<file path="config.mk">
export PLATFORM = ihp-sg13g2
export DESIGN_NAME = obstacle_field
export DESIGN_NICKNAME = d
export VERILOG_FILES = /design/src/rtl/obstacle_field.sv
export SDC_FILE = /design/constraint.sdc
export NUM_CORES = 1
export LEC_CHECK = 0
export BUFFER_PORTS_ARGS = -buffer_cell sg13g2_buf_2
export CORE_MARGIN = 30
export CORE_UTILIZATION = 55
export DETAILED_ROUTE_END_ITERATION = 10
export GPL_TIMING_DRIVEN = 0
export PLACE_DENSITY = 0.8
export SLEW_MARGIN = 10
export SYNTH_ARGS = -nofsm -noshare
export SYNTH_HDL_FRONTEND = slang
export SYNTH_SLANG_ARGS = --single-unit
</file>
<file path="constraint.sdc">
create_clock -name clk -period 1.7 [get_ports clk]
set_input_delay 0.34 -clock clk [delete_from_list [all_inputs] [get_ports clk]]
set_output_delay 0.34 -clock clk [all_outputs]
set_load 0.05 [all_outputs]
</file>
<file path="src/rtl/obstacle_field.sv">
// -----------------------------------------------------------------------------
// obstacle_field
// Scrolling obstacle generator for the jetpack game. NUM_OBS independent
// obstacle columns share one speed-controlled prescaler. Each column scrolls
// one position per step, and on wrap-around it loads a new gap row from its
// own 8-bit LFSR.
//
// Optional feature macro: OBS_GAP_LIMIT_EN
//   Defined   -> each newly loaded gap is clamped to within +/-2 of that
//                channel's previous gap, so consecutive gaps stay reachable.
//   Undefined -> the gap loads the raw LFSR sample.
//
// Ports:
//   clk        in   1                system clock
//   reset      in   1                asynchronous, active-high reset
//   enable     in   1                1 = scroll, 0 = pause
//   clkSpeed   in   SPEED_W          scroll speed, larger = faster
//   start      out  NUM_OBS*COL_W    packed column positions (ch i at [i*COL_W +: COL_W])
//   gap        out  NUM_OBS*GAP_W    packed gap rows (ch i at [i*GAP_W +: GAP_W])
//   pass_pulse out  NUM_OBS          one-cycle pulse when a channel wraps
//   tick       out  1                one-cycle pulse on every scroll step
// -----------------------------------------------------------------------------
module obstacle_field #(
  parameter int         NUM_OBS   = 2,
  parameter int         COL_W     = 4,
  parameter int         GAP_W     = 3,
  parameter int         PRESC_W   = 8,
  parameter int         SPEED_W   = 4,
  parameter logic [7:0] SEED_BASE = 8'hA5
) (
  input  logic                       clk,
  input  logic                       reset,
  input  logic                       enable,
  input  logic [SPEED_W-1:0]         clkSpeed,
  output logic [NUM_OBS*COL_W-1:0]   start,
  output logic [NUM_OBS*GAP_W-1:0]   gap,
  output logic [NUM_OBS-1:0]         pass_pulse,
  output logic                       tick
);

  localparam logic [COL_W-1:0] COL_MAX = '1;

  logic [PRESC_W-1:0] r_cnt;
  logic [7:0]         r_lfsr  [NUM_OBS];
  logic [COL_W-1:0]   r_start [NUM_OBS];
  logic [GAP_W-1:0]   r_gap   [NUM_OBS];
  logic [NUM_OBS-1:0] r_pass;
  logic               r_tick;

  logic [PRESC_W-1:0] w_term;
  logic               w_step;

  // Per-channel seed; an all-zero seed would lock the LFSR, so it is replaced.
  function automatic logic [7:0] seed_f(input int i);
    logic [7:0] s;
    s = 8'(int'(SEED_BASE) + 29 * i);
    if (s == 8'h00) s = 8'h01;
    return s;
  endfunction

  // Fibonacci LFSR, x^8+x^6+x^5+x^4+1: feedback from bits 7,5,4,3.
  function automatic logic [7:0] lfsr_next(input logic [7:0] v);
    return {v[6:0], v[7] ^ v[5] ^ v[4] ^ v[3]};
  endfunction

  // Columns start evenly spread over the field.
  function automatic logic [COL_W-1:0] start_init(input int i);
    return COL_W'((i * (1 << COL_W)) / NUM_OBS);
  endfunction

  function automatic logic [GAP_W-1:0] gap_init(input int i);
    return GAP_W'((5 * i) % (1 << GAP_W));
  endfunction

`ifdef OBS_GAP_LIMIT_EN
  // Clamp the new gap to old +/- 2, evaluated one bit wider so nothing wraps.
  function automatic logic [GAP_W-1:0] gap_limit(input logic [GAP_W-1:0] new_g,
                                                 input logic [GAP_W-1:0] old_g);
    logic [GAP_W:0] n, o, r;
    n = {1'b0, new_g};
    o = {1'b0, old_g};
    if (n > o + (GAP_W+1)'(2))
      r = o + (GAP_W+1)'(2);
    else if (n + (GAP_W+1)'(2) < o)
      r = o - (GAP_W+1)'(2);
    else
      r = n;
    if (r > {1'b0, {GAP_W{1'b1}}})
      r = {1'b0, {GAP_W{1'b1}}};
    return r[GAP_W-1:0];
  endfunction
`endif

  // Faster speed lowers the terminal count. The >= test means a speed-up that
  // drops the terminal below the current count steps immediately instead of
  // waiting for the counter to wrap.
  assign w_term = {PRESC_W{1'b1}} - (PRESC_W'(clkSpeed) << (PRESC_W - SPEED_W));
  assign w_step = enable && (r_cnt >= w_term);

  always_ff @(posedge clk or posedge reset) begin
    if (reset) begin
      r_cnt  <= '0;
      r_tick <= 1'b0;
      r_pass <= '0;
      for (int i = 0; i < NUM_OBS; i++) begin
        r_lfsr[i]  <= seed_f(i);
        r_start[i] <= start_init(i);
        r_gap[i]   <= gap_init(i);
      end
    end else begin
      r_tick <= w_step;
      r_pass <= '0;
      // LFSRs free-run regardless of enable so pauses still shuffle the gaps.
      for (int i = 0; i < NUM_OBS; i++)
        r_lfsr[i] <= lfsr_next(r_lfsr[i]);
      if (w_step) begin
        r_cnt <= '0;
        for (int i = 0; i < NUM_OBS; i++) begin
          r_start[i] <= r_start[i] + COL_W'(1);
          if (r_start[i] == COL_MAX) begin
            r_pass[i] <= 1'b1;
`ifdef OBS_GAP_LIMIT_EN
            r_gap[i]  <= gap_limit(r_lfsr[i][GAP_W-1:0], r_gap[i]);
`else
            r_gap[i]  <= r_lfsr[i][GAP_W-1:0];
`endif
          end
        end
      end else if (enable) begin
        r_cnt <= r_cnt + PRESC_W'(1);
      end
    end
  end

  genvar g;
  generate
    for (g = 0; g < NUM_OBS; g++) begin : g_pack
      assign start[g*COL_W +: COL_W] = r_start[g];
      assign gap[g*GAP_W +: GAP_W]   = r_gap[g];
    end
  endgenerate

  assign pass_pulse = r_pass;
  assign tick       = r_tick;

endmodule

</file>
Word-level counts from Yosys, hierarchy flattened
Cells that the tools add are included.
{"block": "totals", "ff_bits": 41, "output_inout_bits": 17}
{"block": "classes", "add_sub_neg": 4, "magnitude_cmp": 1, "n_eq_ne": 2, "muxes": 5, "n_bitwise": 6, "n_reduce_logical": 4}
{"op": "$mux W8", "count": 2}
{"op": "$add A4 B1 Y4 const B", "count": 2}
{"op": "$add A8 B1 Y8 const B", "count": 1}
{"op": "$eq A4 B4 Y1 const B", "count": 2}
{"op": "$ge A8 B8 Y1", "count": 1}
{"op": "$sub A8 B8 Y8 const A", "count": 1}
{"op": "$xor A1 B1 Y1", "count": 6}
{"op": "$reduce_and A2 Y1", "count": 2}
{"op": "$mux W1", "count": 2}
{"op": "$mux W2", "count": 1}
{"op": "$reduce_bool A2 Y1", "count": 1}
{"op": "$logic_and A1 B1 Y1", "count": 1}

Logic depth before layout (Yosys ltp)
Gate-level depths: netlist (run 1).
{"block": "logic_depth", "ltp_word": 4, "mapped_depth": 6}

Worst setup path before layout (run 1)
OpenSTA, ideal clock, no wires.
{"block": "synth_timing", "path_kind": "input-to-reg", "from": "input clkSpeed[2]", "to": "register r_gap, in the netlist gap[4]", "t_arrival_ns": 1.177, "required_ns": 1.579, "path_slack_ns": 0.402, "path_stages": 6, "cell_sequence": "a22oi_1 and2_1 a221oi_1 buf_4 nand4_1 mux2_1"}
{"block": "synth_via", "elab_chain_cells": 4}
{"item": "from (decl)", "line": "34", "text": "input logic [SPEED_W-1:0] clkSpeed,"}
{"item": "$sub A8 B8 Y8", "line": "97", "text": "assign w_term = {PRESC_W{1'b1}} - (PRESC_W'(clkSpeed) << (PRESC_W - SPEED_W));"}
{"item": "$ge A8 B8 Y1", "line": "98", "text": "assign w_step = enable && (r_cnt >= w_term);"}
{"item": "$logic_and A1 B1 Y1", "line": "98"}
{"item": "$reduce_and A2 Y1 (no source line)"}
{"item": "to (signal, indexed assignment)", "line": "108", "text": "r_gap[i] <= gap_init(i);"}
{"item": "to (signal, indexed assignment)", "line": "125", "text": "r_gap[i] <= r_lfsr[i][GAP_W-1:0];"}
{"item": "to (decl)", "line": "46", "text": "logic [GAP_W-1:0] r_gap [NUM_OBS];"}
No other way between the ends.
A chain may end at the register's enable or synchronous reset.

Worst setup path in the final report (run 1)
{"block": "layout_timing", "from": "register r_cnt[2]", "to": "register r_gap, in the netlist gap[4]"}
{"block": "layout_via", "elab_chain_cells": 3}
{"item": "from (decl)", "line": "43", "text": "logic [PRESC_W-1:0] r_cnt;"}
{"item": "from (signal assigned)", "line": "130", "text": "r_cnt <= r_cnt + PRESC_W'(1);"}
{"item": "$ge A8 B8 Y1", "line": "98"}
{"item": "$logic_and A1 B1 Y1", "line": "98"}
{"item": "$reduce_and A2 Y1 (no source line)"}
No other way between the ends.

==> flow_metrics.env, run 1 <==
export IMPL_status="complete, no violations"
export IMPL_post_place_ws_ns=0.00441
export IMPL_wl_per_cell_um=25.5
export IMPL_num_fill_cells=244
export IMPL_die_area_um2=17500
export IMPL_finalMaxSlewViolations=0
export IMPL_core_um2=5140
export IMPL_nets=172
export IMPL_ir_worst_vdd_v=0.00475
export IMPL_rr_endpoint="gap[4]$_DFFE_PP0P_"
export IMPL_syn_area_um2=2860
export IMPL_postCtsSetupRepairBufs=0
export IMPL_wl_metal4_um=84
export IMPL_synth_area_leader_cell="dfrbpq_1"
export IMPL_ys_ff_latch=41
export IMPL_grt_use_total_pct=3.62
export IMPL_setup_slack_ns=0.157
export IMPL_setup_violations=0
export IMPL_cts_resized=0
export IMPL_worstSkewPairLatency_ns=0.22
export IMPL_clock_sinks=41
export IMPL_first_pass_iters=4
export IMPL_ys_top_cells_by_area="dfrbpq_1 70%, xnor2_1 7.1%, mux2_1 3.8%, xor2_1 3.6%, inv_1 3.0%"
export IMPL_finalHoldViolations=0
export IMPL_worst_hold_slack_ns=0.209
export IMPL_worst_pin_slew_ns=0.278
export IMPL_synth_top_area_share_pct=70.2
export IMPL_leakage_nw=134
export IMPL_finish_utilization_pct=64.3
export IMPL_pin_count=24
export IMPL_diodes=0
export IMPL_vias_per_cell=5.54
export IMPL_hold_start="r_lfsr[6]$_DFF_PP1_"
export IMPL_ctsRootBufferMaster="buf_4"
export IMPL_grt_start_max_net_pins=9
export IMPL_drc_errors=0
export IMPL_grt_pass1_vias=1008
export IMPL_maxCapViolations=0
export IMPL_hold_depth=0
export IMPL_layout_common_cells="41 x dfrbpq_1, 23 x inv_1, 23 x buf_2, 14 x xnor2_1"
export IMPL_yosysUniqueCellTypes=19
export IMPL_dpl_hpwl_mm=3.33
export IMPL_cts_hold_buf=0
export IMPL_metal2_length_mm=2.57
export IMPL_overflow=0
export IMPL_cts_tree="built"
export IMPL_final_common_cell="dfrbpq_1"
export IMPL_area_growth_pct=15.5
export IMPL_grt_first_pass_wirelength_mm=6.83
export IMPL_dr_total_vias=941
export IMPL_routed_top_layer="Metal4"
export IMPL_start_kind="flip-flop"
export IMPL_powerDensity_nw_per_um2=645
export IMPL_nWellTaps=0
export IMPL_finalNonFillerCells=170
export IMPL_floorplan_initialDensity_pct=55.7
export IMPL_crit_type="flip-flop to flip-flop"
export IMPL_drtIter0Drc=48
export IMPL_total_power_mw=2.13
export IMPL_syn_inst=122
export IMPL_yosysSeqAreaShare_pct=70.2
export IMPL_rsz0062_at_grt="no"
export IMPL_holdPathEnd="r_lfsr[7]$_DFF_PP1_"
export IMPL_chipHeight_um=132
export IMPL_routed_wl_mm=4.34
export IMPL_relSlewSlack_pct=88.9
export IMPL_syn_avg_cell_area_um2=23.4
export IMPL_cts_buffer_depth=2
export IMPL_syn_num_nets=129
export IMPL_critPathRequiredTime_ns=1.80
export IMPL_path_clk_slew_ns=0.05
export IMPL_wl_metal3_mm=1.69
export IMPL_r2r_slack_ns=0.16
export IMPL_placed_cells=154
export IMPL_placed_cell_area_um2=3130
export IMPL_grt_antenna_before_repair=0
export IMPL_finClkSkew_ns=0.00466
export IMPL_layout_drive_gt1_share_pct=19.4
export IMPL_fin_area_um2=3300
export IMPL_post_route_period_util_pct=90.7
export IMPL_io_buffers=23
export IMPL_drv_fanout=0
export IMPL_numCtsBuffers=9
export IMPL_critPathLaunch="r_cnt[2]$_DFFE_PP0P_"
export IMPL_layout_min_cycle_time_ns=1.54
export IMPL_yosysWarnings=1
export IMPL_cp_max_fo=8
export IMPL_drtAntennaViolNets=0
export IMPL_reg2reg_from="r_cnt[2]$_DFFE_PP0P_"
export IMPL_reg2reg_depth=7
export IMPL_final_setup_tns_ns=0
export IMPL_worst_setup_path_end_kind="flip-flop"
export IMPL_crit_arrival_ns=1.64
export IMPL_max_freq_mhz=648
export IMPL_std_cell_rows=19
export IMPL_die_x_um=132
export IMPL_worstHoldPathType="flip-flop to flip-flop"
export IMPL_gp_congestion=0.503
export IMPL_htreeDepth=3
==> cell usage after synthesis (all sizes together) <==
master and n:
nand2 7, dfrbpq 41, nand3 4, xnor2 14
a221oi 1, nand4 2, xor2 7, nor2 7
nand2b 2, and4 2, and3 1, buf 2
or2 1, inv 16, o21ai 4, mux2 6
and2 3, a22oi 2
==> flip-flops by register name, summed over array words and instances, names as in the netlist <==
register / count
r_lfsr: 16
start: 8
gap: 6
r_cnt: 8
tick: 1
pass_pulse: 2
==> critical path, cell delays in order (launching register included) <==
cell,delay (ns)
dfrbpq_1,0.23
and4_1,0.18
o21ai_1,0.05
a221oi_1,0.15
buf_4,0.14
buf_1,0.17
nand4_1,0.30
mux2_1,0.20
==> final cells by class <==
class                      count  area, um2  area share (%)
sequential                    41       2010            60.8
multi-input combinational     63        742            22.5
timing repair buffer          32        274            8.30
clock buffer                   9        131            3.96
inverter                      16       87.1            2.64
clock inverter                 7       38.1            1.15
buffer                         2       21.8           0.659
==> metal layers <==
metal	vias up	track usage [%]
Metal2	398	9.55
Metal3	27	5.41
Metal4	0	0
Metal5	-	0
Metal1	516	-
==> worst max path at each step <==
stage	endpoint	slack [ns]	cells past startpoint
detailed placement	gap[0]$_DFFE_PP0P_	0.004	8
CTS	gap[4]$_DFFE_PP0P_	0.13	7
global route	gap[0]$_DFFE_PP0P_	0.03	7
floorplan	gap[4]$_DFFE_PP0P_	0.40	6
global placement	r_cnt[7]$_DFFE_PP0P_	0.19	2
finish	gap[4]$_DFFE_PP0P_	0.16	7
==> logic make-up after synthesis <==
| kind of cell | synth area share (%) |
|---|---|
| flops | 70.2 |
| mux | 3.81 |
| xor+xnor | 10.7 |
| buf+inv | 3.81 |
| compound gates | 2.54 |
| simple gates | 8.95 |
==> power breakdown <==
group	internal [mW]	switching, mW	total, mW
Combinational	0.0870	0.130	0.217
Sequential	1.41	0.0698	1.48
Clock	0.207	0.222	0.428
Note: power is estimated with default switching activity, not from simulation.
==> inputs of run 2 (changes only) <==
- ABC_AREA: unset -> 1
- CORE_UTILIZATION: 55 -> 56
- PLACE_DENSITY: 0.8 -> 0.81
==> run 2 against run 1 <==
  * Sequential power increased by 9%
  * Sequential share of layout area shrank 4.2 points
  * Core utilization increased by 2.6 points
  * Non-clock buffer count up 1
  * Synthesized cell count grew 36%
  * Critical path type unchanged
  * Largest power group unchanged
==> flow_metrics.env, run 2 <==
export IMPL_cts_resized=0
export IMPL_syn_area_um2=3090
export IMPL_grt_antenna_before_repair=0
export IMPL_nWellTaps=0
export IMPL_placed_cell_area_um2=3380
export IMPL_drtIter0Drc=46
export IMPL_grt_use_total_pct=3.75
export IMPL_syn_avg_cell_area_um2=18.6
export IMPL_synth_top_area_share_pct=65.0
export IMPL_std_cell_rows=19
export IMPL_largest_register="r_lfsr"
export IMPL_ys_top_cells_by_area="dfrbpq_1 65%, xnor2_1 6.6%, nand2_1 6.3%, inv_1 5.5%, nand2_2 3.2%"
export IMPL_chipHeight_um=134
export IMPL_wl_metal4_um=41
export IMPL_final_setup_tns_ns=0
export IMPL_path_clk_slew_ns=0.04
export IMPL_layout_drive_gt1_share_pct=21.3
export IMPL_area_growth_pct=14.8
export IMPL_drv_fanout=0
export IMPL_max_freq_mhz=673
export IMPL_floorplan_initialDensity_pct=58.2
export IMPL_total_power_mw=2.61
export IMPL_crit_arrival_ns=1.57
export IMPL_pin_count=24
export IMPL_postCtsSetupRepairBufs=0
export IMPL_finish_utilization_pct=66.8
export IMPL_first_pass_iters=4
export IMPL_cts_buffer_depth=2
export IMPL_yosysMostFrequentCell="dfrbpq_1"
export IMPL_grt_pass1_vias=1203
export IMPL_post_route_period_util_pct=87.4
export IMPL_nets=218
export IMPL_die_x_um=134
export IMPL_die_area_um2=18000
export IMPL_yosysUniqueCellTypes=19
export IMPL_synth_area_leader_cell="dfrbpq_1"
export IMPL_htreeDepth=3
export IMPL_worst_setup_path_end_kind="flip-flop"
export IMPL_drtAntennaViolNets=0
export IMPL_wl_per_cell_um=22.0
export IMPL_worstSkewPairLatency_ns=0.22
export IMPL_cts_hold_buf=0
export IMPL_dr_total_vias=1145
export IMPL_rsz0062_at_grt="no"
export IMPL_drc_errors=0
export IMPL_final_common_cell="dfrbpq_1"
export IMPL_yosysSeqAreaShare_pct=65.0
export IMPL_finClkSkew_ns=0.00439
export IMPL_wl_metal3_mm=1.83
export IMPL_cts_tree="built"
export IMPL_powerDensity_nw_per_um2=736
export IMPL_metal2_length_mm=2.89
export IMPL_clock_sinks=41
export IMPL_maxCapViolations=0
export IMPL_diodes=0
export IMPL_ctsRootBufferMaster="buf_4"
export IMPL_numCtsBuffers=9
export IMPL_num_fill_cells=254
export IMPL_leakage_nw=130
export IMPL_io_buffers=23
export IMPL_cp_max_fo=8
export IMPL_layout_min_cycle_time_ns=1.49
export IMPL_synthTopCellsByCount="41 x dfrbpq_1, 31 x inv_1, 27 x nand2_1"
export IMPL_setup_violations=0
export IMPL_layout_common_cells="41 x dfrbpq_1, 38 x inv_1, 27 x nand2_1, 23 x buf_2, 14 x xnor2_1"
export IMPL_yosysWarnings=1
export IMPL_routed_top_layer="Metal4"
export IMPL_finalHoldViolations=0
export IMPL_dpl_hpwl_mm=3.72
export IMPL_worst_pin_slew_ns=0.222
export IMPL_grt_start_max_net_pins=9
export IMPL_routed_wl_mm=4.76
export IMPL_largest_reg_flops=16
export IMPL_finalMaxSlewViolations=0
export IMPL_ir_worst_vdd_v=0.00781
export IMPL_post_place_ws_ns=0.160
export IMPL_relSlewSlack_pct=91.2
export IMPL_core_um2=5310
export IMPL_synth_flop_cell="dfrbpq_1"
export IMPL_ys_ff_latch=41
export IMPL_crit_type="flip-flop to flip-flop"
export IMPL_critPathRequiredTime_ns=1.79
export IMPL_syn_inst=166
export IMPL_vias_per_cell=5.30
export IMPL_start_kind="flip-flop"
export IMPL_fin_area_um2=3550
export IMPL_worstHoldPathType="flip-flop to flip-flop"
export IMPL_status="complete, no violations"
export IMPL_gp_congestion=0.499
export IMPL_overflow=0
export IMPL_syn_num_nets=173
export IMPL_setup_slack_ns=0.214
export IMPL_grt_first_pass_wirelength_mm=7.34
-- run 2: cell count changes after synthesis, moves of 3 or more --
| cell | previous run | this run |
|---|---|---|
| nand2_1 | 7 | 27 |
| mux2_1 | 6 | 0 |
| nor2_1 | 7 | 10 |
| nand4_1 | 2 | 6 |
| nand2_2 | 0 | 9 |
| nor3_1 | 0 | 7 |
| xor2_1 | 7 | 1 |
| inv_1 | 16 | 31 |
| o21ai_1 | 4 | 8 |
-- run 2: cells by family (layout without fill, tap and decap cells) --
family	count (synthesis)	count (layout)	share of synthesized area, %
compound gates	11	11	3.46
xor+xnor	15	15	7.04
buf+inv	34	84	6.69
flops	41	41	65.0
simple gates	65	65	17.8
-- run 2: cell type report --
cell class | instances | area [um2] | share of cell area [%]
sequential | 41 | 2010 | 56.6
multi-input combinational | 91 | 876 | 24.7
timing repair buffer | 34 | 288 | 8.13
inverter | 33 | 183 | 5.16
clock buffer | 9 | 131 | 3.68
clock inverter | 7 | 38.1 | 1.07
buffer | 1 | 23.6 | 0.665
-- run 2: power breakdown --
group          internal (mW)  switching (mW)
logic                  0.194           0.384
clock network          0.207           0.213
registers               1.52          0.0989
-- run 2: worst max-delay path, cell delays in order, from the launching register on --
cell and delay (ns):
dfrbpq_1 0.23, nand2_2 0.09, nor3_1 0.12, nor2b_1 0.06, nand2_2 0.04, nand2_2 0.05, nand2_2 0.05, buf_1 0.17
nand2_2 0.17, buf_8 0.12, buf_1 0.15, o21ai_1 0.12
-- run 2: stage by stage --
stage | hold WS [ns] | instances
after global routing | 0.208 | 216
after floorplan | 0.184 | 166
final | 0.200 | 216
after CTS | 0.200 | 216
after global placement | 0.187 | 189
after detailed placement | 0.189 | 200
-- run 2: worst paths after layout --
check,start,end,slack [ns],cells after the start
max in group asynchronous,reset,r_lfsr[6]$_DFF_PP1_,0.70,5
worst max-delay path,r_cnt[0]$_DFFE_PP0P_,start[6]$_DFFE_PP0P_,0.21,11
worst min register to register,r_lfsr[6]$_DFF_PP1_,r_lfsr[7]$_DFF_PP1_,0.20,0
min in group asynchronous,reset,start[1]$_DFFE_PP0P_,0.52,3
worst min-delay path,r_lfsr[6]$_DFF_PP1_,r_lfsr[7]$_DFF_PP1_,0.20,0
worst max register to register,r_cnt[0]$_DFFE_PP0P_,start[6]$_DFFE_PP0P_,0.21,11
-- run 2: per-layer routing --
layer	vias to the layer above	global-route usage (%)
Metal2	497	10.2
Metal1	638	-
Metal3	10	5.38
Metal4	0	0
Metal5	-	0
==> inputs of run 3 (changes only) <==
- PLACE_DENSITY: 0.81 -> 0.8
==> run 3 against run 2 <==
  * Global-route usage grew 0.16 points
  * Final area is the same
  * Via count grew 1.6%
  * Total power grew 0.30%
  * Combinational power grew 1%
  * Critical path type unchanged
==> flow_metrics.env, run 3 (synthesis results as in run 2) <==
export IMPL_status="complete, no violations"
export IMPL_routed_wl_mm=5.01
export IMPL_crit_type="flip-flop to flip-flop"
export IMPL_grt_pass1_vias=1230
export IMPL_chipHeight_um=134
export IMPL_pin_count=24
export IMPL_numCtsBuffers=9
export IMPL_wl_per_cell_um=23.2
export IMPL_vias_per_cell=5.38
export IMPL_cts_tree="built"
export IMPL_postCtsSetupRepairBufs=0
export IMPL_htreeDepth=3
export IMPL_path_clk_slew_ns=0.04
export IMPL_dr_total_vias=1163
export IMPL_multiInputGateArea_um2=876
export IMPL_die_x_um=134
export IMPL_leakage_nw=131
export IMPL_first_pass_iters=4
export IMPL_setup_violations=0
export IMPL_cp_max_fo=8
export IMPL_area_growth_pct=14.8
export IMPL_finalHoldViolations=0
export IMPL_hold_start="r_lfsr[6]$_DFF_PP1_"
export IMPL_clock_sinks=41
export IMPL_drtIter0Drc=77
export IMPL_worstHoldPathType="flip-flop to flip-flop"
export IMPL_post_place_ws_ns=0.130
export IMPL_powerDensity_nw_per_um2=738
export IMPL_cts_hold_buf=0
export IMPL_cts_resized=0
export IMPL_io_buffers=23
export IMPL_dpl_hpwl_mm=4.01
export IMPL_drc_errors=0
export IMPL_crit_arrival_ns=1.55
export IMPL_nWellTaps=0
export IMPL_total_power_mw=2.62
export IMPL_wl_metal3_mm=1.92
export IMPL_finalMaxSlewViolations=0
export IMPL_finClkSkew_ns=0.00408
export IMPL_grt_antenna_before_repair=0
export IMPL_core_um2=5310
export IMPL_overflow=0
export IMPL_reg2reg_from="r_cnt[0]$_DFFE_PP0P_"
export IMPL_grt_start_max_net_pins=9
export IMPL_wl_metal4_um=45
export IMPL_routed_top_layer="Metal4"
export IMPL_ctsRootBufferMaster="buf_4"
export IMPL_worstSkewPairLatency_ns=0.22
export IMPL_ir_worst_vdd_v=0.00613
export IMPL_setup_slack_ns=0.233
export IMPL_maxCapViolations=0
export IMPL_nets=218
export IMPL_gp_congestion=0.495
export IMPL_worst_pin_slew_ns=0.225
export IMPL_diodes=0
export IMPL_floorplan_initialDensity_pct=58.2
export IMPL_relSlewSlack_pct=91.0
export IMPL_cts_buffer_depth=2
export IMPL_rsz0062_at_grt="no"
export IMPL_largest_register="r_lfsr"
export IMPL_largest_reg_flops=16
export IMPL_layout_common_cells="41 x dfrbpq_1, 38 x inv_1, 27 x nand2_1, 23 x buf_2, 14 x xnor2_1"
export IMPL_post_route_period_util_pct=86.3
export IMPL_final_setup_tns_ns=0
export IMPL_layout_min_cycle_time_ns=1.47
export IMPL_metal2_length_mm=3.04
export IMPL_grt_use_total_pct=3.91
export IMPL_final_common_cell="dfrbpq_1"
export IMPL_grt_first_pass_wirelength_mm=7.67
export IMPL_drv_fanout=0
export IMPL_drtAntennaViolNets=0
export IMPL_regArea_um2=2010
export IMPL_std_cell_rows=19
export IMPL_start_kind="flip-flop"
export IMPL_num_fill_cells=248
export IMPL_die_area_um2=18000
export IMPL_worst_hold_slack_ns=0.198
export IMPL_layout_drive_gt1_share_pct=21.3
export IMPL_critPathLaunch="r_cnt[0]$_DFFE_PP0P_"
export IMPL_worst_setup_path_end_kind="flip-flop"
export IMPL_critPathRequiredTime_ns=1.78
export IMPL_max_freq_mhz=681
## run 3: cell type report
class	instances	area share (%)
buffer	1	0.665
clock buffer	9	3.68
timing repair buffer	34	8.13
sequential	41	56.6
multi-input combinational	91	24.7
clock inverter	7	1.07
inverter	33	5.16
## run 3: critical path, cell delays in order (launching register included)
cell and delay [ns]:
dfrbpq_1 0.22, nand2_2 0.09, nor3_1 0.11, nor2b_1 0.06, nand2_2 0.04, nand2_2 0.04, nand2_2 0.04, buf_1 0.17
nand2_2 0.16, buf_8 0.12, buf_1 0.15, o21ai_1 0.13
## run 3: final timing paths
path,to,slack [ns],cells after the start
min,r_lfsr[7]$_DFF_PP1_,0.20,0
max reg2reg,start[5]$_DFFE_PP0P_,0.23,11
min in group asynchronous,r_lfsr[14]$_DFF_PP0_,0.37,2
max in group asynchronous,start[7]$_DFFE_PP1P_,0.77,4
max,start[5]$_DFFE_PP0P_,0.23,11
min reg2reg,r_lfsr[7]$_DFF_PP1_,0.20,0
## run 3: per-stage QoR
step           cells  cell area (um2)  util [%]
5_1_grt          216             3550      66.8
4_1_cts          216             3550      66.8
3_5_place_dp     200             3380      63.7
3_3_place_gp     189             3300      62.2
6_report         216             3550      66.8
2_1_floorplan    166             3090         -
## run 3: per-layer routing
layer	vias up	global-route usage, %
Metal1	636	-
Metal2	518	10.6
Metal3	9	5.65
Metal4	0	0
Metal5	-	0
## run 3: report_power, final
| part | switching, mW | total, mW | internal (mW) |
|---|---|---|---|
| logic | 0.390 | 0.584 | 0.194 |
| clock network | 0.213 | 0.420 | 0.207 |
| registers | 0.100 | 1.62 | 1.52 |
